--- config.mk ---
export PLATFORM = asap7
export DESIGN_NAME = uart_tx_buffered
export DESIGN_NICKNAME = d
export VERILOG_FILES = /design/src/rtl/uart_tx_buffered.sv
export SDC_FILE = /design/constraint.sdc
export NUM_CORES = 1
export LEC_CHECK = 0
export BUFFER_PORTS_ARGS = -buffer_cell BUFx2_ASAP7_75t_R
export CAP_MARGIN = 20
export CORE_UTILIZATION = 40
export CORNER = TC
export CTS_BUF_LIST = BUFx16f_ASAP7_75t_R
export CTS_CLUSTER_SIZE = 25
export DETAILED_ROUTE_END_ITERATION = 10
export SYNTH_ARGS = -nofsm -noshare
export SYNTH_HDL_FRONTEND = slang
export SYNTH_SLANG_ARGS = --single-unit
--- constraint.sdc ---
# times in ps, capacitances in fF
create_clock -name clk -period 520 [get_ports clk]
set_clock_uncertainty 5 [all_clocks]
set_input_delay 0 -clock clk [delete_from_list [all_inputs] [get_ports clk]]
set_output_delay 0 -clock clk [all_outputs]
set_load 1 [all_outputs]
--- src/rtl/uart_tx_buffered.sv ---
`timescale 1ns/1ps
// UART transmitter fed by an AXI-Stream transmit FIFO. It supports a configurable
// frame format and line breaks, and takes its bit timing from an oversampled baud tick.
module uart_tx_buffered #(
  parameter int unsigned DATA_W     = 8,
  parameter int unsigned OVS        = 8,
  parameter int unsigned FIFO_DEPTH = 16,
  parameter int unsigned BREAK_BITS = 12
) (
  input  logic                          clk,
  input  logic                          rst_n,
  input  logic                          baud_clk,
  input  logic [DATA_W-1:0]             s_axis_tdata,
  input  logic                          s_axis_tvalid,
  output logic                          s_axis_tready,
  input  logic [3:0]                    data_len,
  input  logic [1:0]                    stop_bits,
  input  logic                          parity_en,
  input  logic [1:0]                    parity_type,
  input  logic                          break_req,
  output logic                          txd,
  output logic                          busy,
  output logic                          tx_done,
  output logic [$clog2(FIFO_DEPTH):0]   fifo_level
);

  localparam int unsigned AW       = $clog2(FIFO_DEPTH);
  localparam int unsigned BRK_LEN  = BREAK_BITS * OVS;
  localparam int unsigned STOP_MAX = 2 * OVS;
  localparam int unsigned CNT_MAX  = (BRK_LEN > STOP_MAX) ? BRK_LEN : STOP_MAX;
  localparam int unsigned CW       = $clog2(CNT_MAX);

  typedef enum logic [2:0] {
    IDLE,
    START,
    DATA,
    PARITY,
    STOP,
    BREAK,
    MAB
  } state_t;

  logic [DATA_W-1:0] mem [FIFO_DEPTH];
  logic [AW-1:0]     wr_ptr;
  logic [AW-1:0]     rd_ptr;
  logic [AW:0]       level;
  logic              full;
  logic              empty;
  logic              push;
  logic              pop;
  logic [DATA_W-1:0] head;

  state_t            state;
  logic [CW-1:0]     cnt;
  logic [3:0]        bit_idx;
  logic [3:0]        len_q;
  logic [1:0]        stop_q;
  logic              par_en_q;
  logic              par_q;
  logic [DATA_W-1:0] shreg;

  logic [3:0]        len_in;
  logic [DATA_W-1:0] masked;
  logic              par_calc;
  logic [CW-1:0]     stop_last;
  logic              bit_last;
  logic              frame_end;
  logic              mab_end;
  logic              decide;

  assign full          = (level == (AW+1)'(FIFO_DEPTH));
  assign empty         = (level == '0);
  assign push          = s_axis_tvalid && !full;
  assign head          = mem[rd_ptr];
  assign s_axis_tready = !full;
  assign fifo_level    = level;
  assign busy          = (state != IDLE) || !empty;

  always_ff @(posedge clk) begin
    if (push) mem[wr_ptr] <= s_axis_tdata;
  end

  always_ff @(posedge clk or negedge rst_n) begin
    if (!rst_n) begin
      wr_ptr <= '0;
      rd_ptr <= '0;
      level  <= '0;
    end else begin
      if (push) wr_ptr <= wr_ptr + 1'b1;
      if (pop)  rd_ptr <= rd_ptr + 1'b1;
      case ({push, pop})
        2'b10:   level <= level + 1'b1;
        2'b01:   level <= level - 1'b1;
        default: level <= level;
      endcase
    end
  end

  always_comb begin
    if (data_len < 4'd5)               len_in = 4'd5;
    else if (data_len > 4'(DATA_W))    len_in = 4'(DATA_W);
    else                               len_in = data_len;
  end

  // Parity only covers the bits that will actually be sent.
  always_comb begin
    masked = '0;
    for (int unsigned i = 0; i < DATA_W; i++) begin
      masked[i] = head[i] && (i < 32'(len_in));
    end
    case (parity_type)
      2'd0:    par_calc = ^masked;
      2'd1:    par_calc = ~^masked;
      2'd2:    par_calc = 1'b1;
      default: par_calc = 1'b0;
    endcase
  end

  always_comb begin
    case (stop_q)
      2'd0:    stop_last = CW'(OVS - 1);
      2'd1:    stop_last = CW'(3 * OVS / 2 - 1);
      default: stop_last = CW'(2 * OVS - 1);
    endcase
  end

  // The last tick of STOP or MAB makes the same choice as IDLE, so frames can
  // run back-to-back with no extra idle tick between them.
  assign bit_last  = (cnt == CW'(OVS - 1));
  assign frame_end = (state == STOP) && (cnt == stop_last);
  assign mab_end   = (state == MAB) && bit_last;
  assign decide    = (state == IDLE) || frame_end || mab_end;
  assign pop       = baud_clk && decide && !break_req && !empty;

  always_ff @(posedge clk or negedge rst_n) begin
    if (!rst_n) begin
      state    <= IDLE;
      cnt      <= '0;
      bit_idx  <= '0;
      len_q    <= 4'd5;
      stop_q   <= '0;
      par_en_q <= 1'b0;
      par_q    <= 1'b0;
      shreg    <= '0;
      txd      <= 1'b1;
      tx_done  <= 1'b0;
    end else begin
      tx_done <= 1'b0;
      if (baud_clk) begin
        if (decide) begin
          tx_done <= frame_end;
          cnt     <= '0;
          if (break_req) begin
            state <= BREAK;
            txd   <= 1'b0;
          end else if (!empty) begin
            state    <= START;
            txd      <= 1'b0;
            shreg    <= head;
            len_q    <= len_in;
            stop_q   <= stop_bits;
            par_en_q <= parity_en;
            par_q    <= par_calc;
          end else begin
            state <= IDLE;
            txd   <= 1'b1;
          end
        end else begin
          case (state)
            START: begin
              if (bit_last) begin
                state   <= DATA;
                cnt     <= '0;
                bit_idx <= '0;
                txd     <= shreg[0];
                shreg   <= shreg >> 1;
              end else begin
                cnt <= cnt + 1'b1;
              end
            end
            DATA: begin
              if (bit_last) begin
                cnt <= '0;
                if (bit_idx == len_q - 4'd1) begin
                  if (par_en_q) begin
                    state <= PARITY;
                    txd   <= par_q;
                  end else begin
                    state <= STOP;
                    txd   <= 1'b1;
                  end
                end else begin
                  bit_idx <= bit_idx + 4'd1;
                  txd     <= shreg[0];
                  shreg   <= shreg >> 1;
                end
              end else begin
                cnt <= cnt + 1'b1;
              end
            end
            PARITY: begin
              if (bit_last) begin
                state <= STOP;
                cnt   <= '0;
                txd   <= 1'b1;
              end else begin
                cnt <= cnt + 1'b1;
              end
            end
            STOP: cnt <= cnt + 1'b1;
            BREAK: begin
              // Saturate at the minimum length, then hold low until the request drops.
              if (cnt >= CW'(BRK_LEN - 1)) begin
                if (!break_req) begin
                  state <= MAB;
                  cnt   <= '0;
                  txd   <= 1'b1;
                end
              end else begin
                cnt <= cnt + 1'b1;
              end
            end
            MAB: cnt <= cnt + 1'b1;
            default: begin
              state <= IDLE;
              txd   <= 1'b1;
            end
          endcase
        end
      end
    end
  end

endmodule

* Word level (Yosys, flattened, before mapping)
Memories as Yosys holds them, arrays and structs flattened.
Cells that the tools add are included.
** Word-level totals
- Bits in registers :: 45
- Memory bits (writable) :: 128
- Input bits :: 22
- Output and inout bits :: 9
- Logic and storage cells :: 150
- Memories :: 1
** Memory list
- mem :: words 16, width 8, read ports 1, clocked after memory_dff 0, wr ports 1, line 43 : logic [DATA_W-1:0] mem [FIFO_DEPTH];
** Operators by class
- Add/subtract/negate cells :: 7
- Order comparisons :: 11
- Equality and inequality tests :: 29
- Muxes and demuxes :: 47
- Bitwise gates (word level) :: 3
- Reduce and logical (&&, ||, !) cells :: 39
** Operators by type and width (count)
- 8-bit 2-to-1 mux :: 6
- 7-bit 2-to-1 mux :: 4
- 3-bit 2-to-1 mux :: 9
- 3-bit != test (second input constant) :: 7
- 7-bit case mux with 3 select lines :: 1
- 4-bit 2-to-1 mux :: 5
- 3-bit by 4-bit less-than comparator with 1-bit output (first input constant) :: 4
- 4-bit case mux with 2 select lines :: 2
- 8-bit case mux with 2 select lines :: 1
- 1-bit 2-to-1 mux :: 15
- 3-bit case mux with 5 select lines :: 1
- 1-bit logical AND :: 14
- 7-bit AND reduction :: 2
- 4-bit by 1-bit adder with 4-bit output (second input constant) :: 3
- 2-bit != test (second input constant) :: 5
- 5-bit case mux with 2 select lines :: 1
- 3-bit equality test (second input constant) :: 3
- 1-bit by 4-bit less-than comparator with 1-bit output (first input constant) :: 2
- 2-bit by 4-bit less-than comparator with 1-bit output (first input constant) :: 2
- 8-bit AND reduction :: 1
- 8-bit XNOR reduction :: 1
- 8-bit parity :: 1
- 7-bit by 1-bit adder with 7-bit output (second input constant) :: 1
- 7-bit by 3-bit equality test with 1-bit output (second input constant) :: 1
- 31 further kinds :: 44

* Logic depth before layout (Yosys ltp)
Gate-level depths: netlist of run 1.
- Word-level depth :: 11
- Mapped depth :: 12
- Depth with buffers taken out :: 10

* Worst setup path before layout of run 1
No wires, ideal clock.
- Path type :: register to register
- From :: register rd_ptr[0]
- To :: register par_q
- Library setup time :: 7.8 ps
- Arrival :: 371.0 ps
- Required time :: 507.2 ps
- Slack :: 136.2 ps
- Stages on the path, launching flop included :: 12
- Path buffers :: 3
- Clock period less this slack :: 383.8 ps
- Cell sequence :: DFFASRHQNx1 > BUFx6f > BUFx12f > BUFx6f > OA211x2 > OA33x2 > OA31x2 > AO21x1 > OA211x2 > OR4x1 > AO31x2 > AO31x2
** Between the ends
- Longest elaborated chain between the ends :: 4
- Elaborated cells on any way between the ends :: 12
- Those cells by class :: 1 x mux; 10 x reduce/logical; 1 x memory
** Ends and longest elaborated chain
- start, declared :: line 45 : logic [AW-1:0] rd_ptr;
- start signal, assigned :: line 90 : if (pop) rd_ptr <= rd_ptr + 1'b1;
- memory 16 x 8 bit (*)
- 1-bit logical AND :: line 109 : masked[i] = head[i] && (i < 32'(len_in));
- 8-bit XNOR reduction or 8-bit parity (tied branches) :: line 113, 112
- 1-bit case mux with 3 select lines (*) :: line 111 : case (parity_type)
- end signal, assigned :: line 163 : par_q <= par_calc;
- end, declared :: line 59 : logic par_q;
Every way passes the cells marked *; elsewhere a longest branch is shown, timed or not.
A chain may end at the register's enable or synchronous reset.

* Worst setup path after layout of run 1
Same ends and word-level chain as after synthesis.

==> flow_metrics.py, run 1 <==
metrics = {
    "synth": {
        "synthAdderAreaFrac_pct": 0.153,
        "netlist_instances": 1022,
        "synth_top_area_share_pct": 28.0,
        "synth_warnings": 1,
        "synth_cell_types": 40,
        "synth.cells.most_frequent": "180 x AO21x1, 152 x NOR2x1, 128 x DFFHQNx1",
        "yosysTopAreaCell": "DFFHQNx1",
        "synth_area_sq_um": 133,
        "synth.avg_cell_area_sq_um": 0.130,
        "synth_compound_area_share_pct": 24.2,
        "ys_seq_area_share_pct": 40.8,
        "yosysMostFrequentCell": "AO21x1",
        "synth_ff_type": "DFFHQNx1",
        "synth_comb_area_leader": "simple AND/OR/NAND/NOR gates",
        "synth-simple-area-share_pct": 26.5,
        "async_reset_ff_share_pct": 26.0,
        "ys_ff_latch": 173,
        "synthTopCellsByArea": "DFFHQNx1 28%, DFFASRHQNx1 13%, AO21x1 12%, NOR2x1 10%, NAND2x1 5.8%",
        "synth_xor_area_share_pct": 2.17,
    },
    "floorplan": {
        "core_sq_um": 329,
        "ioPinCount": 31,
        "die_w_microns": 20.3,
        "initial_core_util_pct": 40.5,
        "die_h_microns": 20.3,
        "row_count": 67,
        "dieArea_sq_um": 410,
    },
    "cts": {
        "cts.repair.resized": 0,
        "h-tree-depth": 4,
        "cts_tree": "built",
        "clkLatencyLatePin_ps": 69,
        "numCtsBuffers": 17,
        "cts.sinks": 173,
        "path_clk_slew_ps": 16,
        "root_buffer": "BUFx16f",
        "cts_buffer_depth": 2,
    },
    "critical_path": {
        "r2r_cells": 10,
        "endpoint_kind": "flop",
        "worstSetupPathType": "reg -> reg",
        "crit_arrival_ps": 546,
        "crit_path_start_kind": "flop",
        "crit_required_ps": 570,
        "crit_fanout": 85,
    },
    "drt": {
        "vias": 9068,
        "via_per_inst": 7.24,
        "antenna_left": 0,
        "first_pass_iters": 4,
        "drt_iter0_markers": 218,
        "drc": 0,
        "wire_per_inst_microns": 2.22,
        "totalWireLength_microns": 2780,
    },
    "finish": {
        "antenna-diode-count": 0,
        "num-fill-cells": 1656,
        "drive_above_1_share_pct": 24.4,
        "area_growth_syn_to_layout_pct": 11.6,
        "final_core_util_pct": 45.2,
        "nNetsFinal": 1129,
    },
    "timing": {
        "fin_crit_sh_pct": 95.4,
        "finalSetupViolCount": 0,
        "tightest_slew_ps": 238,
        "max_clock_freq_mhz": 2020,
        "setup_ws_ps": 23.9,
        "holdWs_ps": 2.67,
        "rsz0062_at_grt": "false",
        "relSlewSlack_pct": 25.7,
        "period_minus_slack_ps": 496,
        "fin_setup_tns_ps": 0,
        "hold_violations": 0,
        "slew_viol_final": 0,
    },
    "grt": {
        "grt_max_degree": 86,
        "grt_pass1_vias": 8074,
        "grt_overflow": 0,
        "grtUsageTotal_pct": 8.27,
        "grt_pass1_wl_microns": 4260,
    },
    "placed_design": {
        "pre_cts_slack_ps": 76.6,
        "routabilityCongestion": 0.557,
        "dp_hpwl_microns": 1810,
        "placement.io_buffers": 30,
    },
    "outcome": {
        "status": "complete, no violations",
    },
    "worst_hold_path": {
        "hold_depth": 5,
        "min_path_type": "in -> reg",
    },
    "power_and_ir_drop": {
        "cellLeakagePower_nw": 111,
        "vdd_ir_drop_max_mv": 5.34,
        "power.density_nw_per_um2": 17500,
    },
    "run": {
        "cap_violations": 0,
    },
}
[flip-flops by register name, summed over array words and instances, names as in the netlist]
signal and count:
tx_done 1, state 3, wr_ptr 4, fifo_level 5, cnt 7, stop_q 2
mem 128, bit_idx 4, par_en_q 1, txd 1, rd_ptr 4, par_q 1
len_q 4, shreg 8
[per-stage QoR]
| stage | area (sq um) | instances | power [mW] |
|---|---|---|---|
| 2_1_floorplan | 135 | 1066 | 2.03 |
| 3_3_place_gp | 137 | 1174 | 2.13 |
| 3_5_place_dp | 137 | 1174 | 2.13 |
| 4_1_cts | 149 | 1253 | 2.60 |
| 5_1_grt | 149 | 1253 | 2.69 |
| 6_report | 149 | 1253 | 2.60 |
[power breakdown]
part | total, mW | switching (mW) | internal (mW)
sequential | 0.941 | 0.186 | 0.755
combinational | 1.20 | 0.575 | 0.624
clock | 0.459 | 0.184 | 0.275
[repair_timing]
action,in CTS,in global routing
endpoints found under the hold margin,184,0
hold buffers,47,0
setup buffers,0,0
endpoints found under the setup margin,0,0
[critical path, stage by stage (launching register included)]
cell and delay [ps]:
DFFASRHQNx1 72, BUFx6f 40, AND2x2 61, AO21x1 22, AO22x1 32, OR3x1 35, OA211x2 42, OA211x2 34
OR4x1 38, AO31x2 23, AO31x2 19
[final cells by class]
| type | instances | area (sq um) | share of cell area [%] |
|---|---|---|---|
| Multi-Input combinational cell | 716 | 70.5 | 47.4 |
| Clock buffer | 20 | 6.42 | 4.31 |
| Sequential cell | 173 | 54.4 | 36.6 |
| Inverter | 66 | 2.93 | 1.97 |
| Tie cell | 45 | 1.97 | 1.32 |
| Timing Repair Buffer | 87 | 6.60 | 4.44 |
| Clock inverter | 12 | 1.95 | 1.31 |
| Tap cell | 134 | 3.91 | 2.63 |
[layer usage]
| layer | share of wire, % | wire length [microns] | global-route usage, % | vias to the layer above |
|---|---|---|---|---|
| M1 | - | - | - | 3596 |
| M2 | 45 | 1240 | 20.3 | 5121 |
| M3 | 49 | 1350 | 16.7 | 325 |
| M4 | 5.9 | 164 | 1.79 | 26 |
| M5 | 1.0 | 28 | 1.36 | 0 |
| M6 | 0 | 0 | 0 | 0 |
| M7 | 0 | 0 | 0 | - |
[layout by cell type (no fill, tap or decap), drive strengths merged, types with 30 or more instances in the layout]
cell type  count
AND2          56
AO21         180
BUF          107
DFFASRHQN     45
DFFHQN       128
INV           74
NAND2         89
NOR2         152
OA211         30
TIEHI         45
[final timing paths]
check / startpoint / to / slack [ps]
min in group asynchronous: rst_n / len_q[0]$_DFFE_PN1P_ / 9
worst min-delay path: baud_clk / tx_done$_DFF_PN0_ / 3
max in group asynchronous: rst_n / cnt[4]$_DFFE_PN0P_ / 415
worst max register to register: rd_ptr[0]$_DFFE_PN0P_ / par_q$_DFFE_PN0P_ / 24
worst min register to register: len_q[2]$_DFFE_PN1P_ / len_q[2]$_DFFE_PN1P_ / 63
worst max-delay path: rd_ptr[0]$_DFFE_PN0P_ / par_q$_DFFE_PN0P_ / 24
[cells by family (layout without fill, tap and decap cells)]
logic type / Yosys count / count (layout)
buf+inv: 132 / 185
other cells: 1 / 45
fa+ha+maj: 1 / 1
flops: 173 / 173
compound gates: 308 / 308
xor+xnor: 18 / 18
simple gates: 389 / 389
Note: power is estimated with default switching activity, not from simulation.
==> run 2: changes to the inputs <==
--- a/config.mk
+++ b/config.mk
@@ -12,6 +12,7 @@
 export CTS_BUF_LIST = BUFx16f_ASAP7_75t_R
 export CTS_CLUSTER_SIZE = 25
 export DETAILED_ROUTE_END_ITERATION = 10
+export RECOVER_POWER = 50
 export SYNTH_ARGS = -nofsm -noshare
 export SYNTH_HDL_FRONTEND = slang
 export SYNTH_SLANG_ARGS = --single-unit
==> flow_metrics.py, run 2 (same netlist as run 1, synthesis figures left out) <==
metrics = {
    "outcome": {
        "status": "complete, no violations",
    },
    "grt": {
        "grt_pass1_vias": 8074,
        "grt_pass1_wl_microns": 4260,
        "grtUsageTotal_pct": 8.27,
        "grt_max_degree": 86,
        "grt_overflow": 0,
    },
    "cts": {
        "numCtsBuffers": 17,
        "h-tree-depth": 4,
        "cts_tree": "built",
        "cts_setup_buffers": 0,
        "cts.sinks": 173,
        "path_clk_slew_ps": 16,
        "cts_buffer_depth": 2,
        "clkLatencyLatePin_ps": 68,
        "root_buffer": "BUFx16f",
    },
    "timing": {
        "max_clock_freq_mhz": 2010,
        "tightest_slew_ps": 241,
        "fin_setup_tns_ps": 0,
        "period_minus_slack_ps": 497,
        "relSlewSlack_pct": 24.7,
        "hold_violations": 0,
        "holdWs_ps": 2.89,
        "finalSetupViolCount": 0,
        "slew_viol_final": 0,
        "setup_ws_ps": 23.1,
        "rsz0062_at_grt": "false",
        "fin_crit_sh_pct": 95.6,
    },
    "worst_hold_path": {
        "hp-start": "s_axis_tdata[1]",
        "min_path_type": "in -> reg",
    },
    "finish": {
        "largest-register": "mem",
        "nNetsFinal": 1129,
        "drive_above_1_share_pct": 24.4,
        "largest_reg_flops": 128,
        "layout_commonest_cell": "AO21x1",
        "largestRegisters": "mem: 128 flops, shreg: 8 flops, cnt: 7 flops",
        "antenna-diode-count": 0,
        "area_growth_syn_to_layout_pct": 11.6,
        "most-common-layout-cells": "180 x AO21x1, 152 x NOR2x1, 128 x DFFHQNx1",
    },
    "placed_design": {
        "placement.io_buffers": 30,
        "pre_cts_slack_ps": 76.6,
        "routabilityCongestion": 0.557,
        "dp_hpwl_microns": 1810,
    },
    "drt": {
        "wire_per_inst_microns": 2.22,
        "antenna_left": 0,
        "vias": 9067,
        "via_per_inst": 7.24,
        "first_pass_iters": 3,
        "drc": 0,
        "drt_iter0_markers": 230,
        "totalWireLength_microns": 2780,
    },
    "critical_path": {
        "crit_required_ps": 570,
        "crit_arrival_ps": 547,
        "endpoint_kind": "flop",
        "worstSetupPathType": "reg -> reg",
        "crit_path_start_kind": "flop",
        "crit_path_start": "rd_ptr[0]$_DFFE_PN0P_",
        "reg2reg_from": "rd_ptr[0]$_DFFE_PN0P_",
        "crit_fanout": 85,
    },
    "floorplan": {
        "die_w_microns": 20.3,
        "die_h_microns": 20.3,
        "row_count": 67,
        "dieArea_sq_um": 410,
        "ioPinCount": 31,
        "initial_core_util_pct": 40.5,
        "core_sq_um": 329,
    },
    "run": {
        "cap_violations": 0,
    },
    "power_and_ir_drop": {
        "cellLeakagePower_nw": 111,
        "power.density_nw_per_um2": 17500,
        "vdd_ir_drop_max_mv": 5.33,
    },
}
==> run 2: routing by layer <==
| layer | wire (microns) | global-route usage [%] |
|---|---|---|
| M6 | 0 | 0 |
| M5 | 28 | 1.36 |
| M2 | 1240 | 20.3 |
| M3 | 1340 | 16.7 |
| M4 | 162 | 1.79 |
| M7 | 0 | 0 |
==> run 2: power by group <==
group | internal [mW] | switching (mW)
Sequential | 0.755 | 0.186
Clock | 0.275 | 0.184
Combinational | 0.624 | 0.575
==> run 2: path summary, 6_finish.rpt <==
check	to	slack (ps)	depth (start not counted)
worst min register to register	len_q[2]$_DFFE_PN1P_	63	1
worst max-delay path	par_q$_DFFE_PN0P_	23	10
worst max register to register	par_q$_DFFE_PN0P_	23	10
worst min-delay path	mem[14][1]$_DFFE_PP_	3	4
min in group asynchronous	len_q[0]$_DFFE_PN1P_	9	6
max in group asynchronous	fifo_level[0]$_DFFE_PN0P_	415	6
==> run 2: repair_timing <==
item / 4_1_cts / 5_1_grt
hold buffers: 47 / 0
hold endpoints to repair: 184 / 0
resized for setup: 0 / 0
==> run 2: area by class of cell <==
type,count,area (sq um)
inverters,66,2.93
tie cells,45,1.97
clock inverters,12,1.95
well taps,134,3.91
flip-flops and latches,173,54.4
clock buffers,20,6.42
fillers,1657,181
repair buffers,87,6.59
multi-input cells,716,70.5
==> run 2: critical path, stage by stage (launching register included) <==
cell and delay (ps):
DFFASRHQNx1 72, BUFx6f 39, AND2x2 62, AO21x1 22, AO22x1 32, OR3x1 35
OA211x2 42, OA211x2 34, OR4x1 38, AO31x2 23, AO31x2 19
==> run 2: through the flow <==
step | utilization (%) | std cells | cell area, sq um | power, mW
finish | 45.2 | 1253 | 149 | 2.60
global route | 45.2 | 1253 | 149 | 2.69
CTS | 45.2 | 1253 | 149 | 2.60
detailed placement | 41.6 | 1174 | 137 | 2.13
global placement | 41.6 | 1174 | 137 | 2.13
floorplan | - | 1066 | 135 | 2.03
==> run 3: changes to the inputs <==
--- a/config.mk
+++ b/config.mk
@@ -5,6 +5,7 @@
 export SDC_FILE = /design/constraint.sdc
 export NUM_CORES = 1
 export LEC_CHECK = 0
+export ABC_AREA = 1
 export BUFFER_PORTS_ARGS = -buffer_cell BUFx2_ASAP7_75t_R
 export CAP_MARGIN = 20
 export CORE_UTILIZATION = 40
==> flow_metrics.py, run 3 <==
metrics = {
    "outcome": {
        "status": "complete, no violations",
    },
    "critical_path": {
        "crit_arrival_ps": 554,
        "critPathBufInv": 4,
        "cp_slowest_stage_delay_ps": 112,
        "critical_path.top_delay_family": "simple AND/OR/NAND/NOR gates",
        "endpoint_kind": "flop",
        "crit_path_start_kind": "flop",
        "worstSetupPathType": "reg -> reg",
        "slowest_stage": "DFFASRHQNx1",
        "path_cells": "BUFx6f > AND2x2 > NOR2x1 > OAI21x1 > NAND3x1 > NAND3x1 > XOR2x2 > XNOR2x1 > NOR2x1 > INVx2 > AOI21x1 > BUFx2 > OAI21x1 > BUFx2 > NAND2x1",
        "crit_required_ps": 554,
        "crit_fanout": 40,
    },
    "synth": {
        "synth_cell_types": 42,
        "synth_warnings": 1,
        "ys_ff_latch": 173,
        "synth_top_area_share_pct": 27.5,
        "synthTopCellsByArea": "DFFHQNx1 28%, DFFASRHQNx1 13%, AO21x1 8.6%, NAND2x1 7.7%, AND3x1 6.5%",
        "ys_seq_area_share_pct": 40.1,
        "async_reset_ff_share_pct": 26.0,
        "synth_area_sq_um": 136,
        "synth.cells.most_frequent": "133 x AO21x1, 128 x DFFHQNx1, 127 x INVx1",
        "yosysTopAreaCell": "DFFHQNx1",
        "synth_ff_type": "DFFHQNx1",
        "netlist_instances": 1068,
        "synth.avg_cell_area_sq_um": 0.127,
        "yosysMostFrequentCell": "AO21x1",
    },
    "finish": {
        "final_core_util_pct": 45.7,
        "layout_commonest_cell": "AO21x1",
        "largest_reg_flops": 128,
        "fin_cells": 1319,
        "most-common-layout-cells": "133 x AO21x1, 130 x INVx1, 128 x DFFHQNx1",
        "largestRegisters": "mem: 128 flops, shreg: 8 flops, cnt: 7 flops",
        "antenna-diode-count": 0,
        "nNetsFinal": 1195,
        "seqCellArea_sq_um": 54.4,
        "largest-register": "mem",
        "finalInstanceArea_sq_um": 152,
        "num-fill-cells": 1717,
        "multiInputGateArea_sq_um": 68.9,
        "drive_above_1_share_pct": 23.8,
        "area_growth_syn_to_layout_pct": 12.1,
    },
    "timing": {
        "hold_violations": 0,
        "holdWs_ps": 4.33,
        "relSlewSlack_pct": 39.0,
        "setup_ws_ps": 0.391,
        "rsz0062_at_grt": "false",
        "slew_viol_final": 0,
        "fin_crit_sh_pct": 99.9,
        "max_clock_freq_mhz": 1920,
        "period_minus_slack_ps": 520,
        "fin_setup_tns_ps": 0,
        "finalSetupViolCount": 0,
        "tightest_slew_ps": 195,
    },
    "cts": {
        "cts.sinks": 173,
        "clkLatencyLatePin_ps": 64,
        "h-tree-depth": 4,
        "root_buffer": "BUFx16f",
        "cts_tree": "built",
        "cts_buffer_depth": 2,
        "cts.repair.resized": 0,
        "cts_setup_buffers": 0,
        "numCtsBuffers": 17,
        "path_clk_slew_ps": 17,
        "cts_hold_buffers": 53,
    },
    "placed_design": {
        "pre_cts_slack_ps": 60.1,
        "dpl-instance-area_sq_um": 140,
        "dp_hpwl_microns": 1960,
        "placement.io_buffers": 30,
        "dp.cells": 1234,
        "routabilityCongestion": 0.568,
    },
    "run": {
        "cap_violations": 0,
    },
    "worst_hold_path": {
        "min_path_type": "in -> reg",
    },
    "drt": {
        "wire_per_inst_microns": 2.19,
        "totalWireLength_microns": 2890,
        "drc": 0,
        "vias": 9270,
        "via_per_inst": 7.03,
        "antenna_left": 0,
        "drt_iter0_markers": 191,
        "first_pass_iters": 3,
    },
    "grt": {
        "grtUsageTotal_pct": 8.71,
        "grt_max_degree": 43,
        "grt_overflow": 0,
        "grt_pass1_vias": 8319,
        "grt_pass1_wl_microns": 4490,
    },
    "floorplan": {
        "die_h_microns": 20.4,
        "row_count": 67,
        "die_w_microns": 20.4,
        "core_sq_um": 332,
        "ioPinCount": 31,
        "initial_core_util_pct": 40.8,
        "dieArea_sq_um": 416,
    },
    "power_and_ir_drop": {
        "vdd_ir_drop_max_mv": 5.23,
        "finalPower_mw": 2.53,
        "power.density_nw_per_um2": 16600,
        "cellLeakagePower_nw": 119,
    },
}
[run 3: metal layers]
layer	wire length, microns	global-route usage (%)	part of all wire [%]
M3	1450	17.7	50
M4	212	2.16	7.3
M6	0	0	0
M7	0	0	0
M2	1190	20.8	41
M5	38	1.69	1.3
[run 3: path summary, 6_finish.rpt]
kind | to | from | slack [ps] | cells past startpoint
min in group asynchronous | txd$_DFFE_PN1P_ | rst_n | 11 | 6
worst min register to register | shreg[7]$_DFFE_PN0P_ | shreg[7]$_DFFE_PN0P_ | 53 | 1
worst max-delay path | par_q$_DFFE_PN0P_ | rd_ptr[0]$_DFFE_PN0P_ | 0.4 | 15
max in group asynchronous | state[2]$_DFFE_PN0P_ | rst_n | 410 | 6
worst min-delay path | mem[14][3]$_DFFE_PP_ | s_axis_tdata[3] | 4 | 3
worst max register to register | par_q$_DFFE_PN0P_ | rd_ptr[0]$_DFFE_PN0P_ | 0.4 | 15
[run 3: area by class of cell]
cell class / instances / area share [%]
multi-input combinational: 691 / 45.4
sequential: 173 / 35.8
timing repair buffer: 106 / 5.32
clock buffer: 20 / 4.22
inverter: 138 / 4.15
tap: 134 / 2.57
tie: 45 / 1.30
clock inverter: 12 / 1.27
[run 3: report_power, final]
group	switching [mW]	leakage [nW]	internal, mW	total, mW
clock	0.186	11.6	0.275	0.461
combinational	0.708	71.1	0.545	1.25
sequential	0.109	36.6	0.704	0.813
total	1.00	119	1.52	2.53
[run 3: logic make-up after synthesis]
group                    count (synthesis)  synth area share [%]
AND/OR/NAND/NOR                        339                  23.0
other                                    1                0.0323
buffers and inverters                  203                  8.89
XOR/XNOR                                24                  2.88
adder cells (fa/ha/maj)                  1                 0.151
AO/OA/AOI/OAI                          327                  24.9
flip-flops                             173                  40.1
[run 3: worst reg2reg max path, stage by stage, from the launching register on]
cell         delay, ps
DFFASRHQNx1        112
BUFx6f              49
AND2x2              85
NOR2x1              16
OAI21x1             16
NAND3x1             34
NAND3x1             16
XOR2x2              33
XNOR2x1             26
NOR2x1              20
INVx2               10
AOI21x1             11
BUFx2               20
OAI21x1              8
BUFx2               23
NAND2x1              9
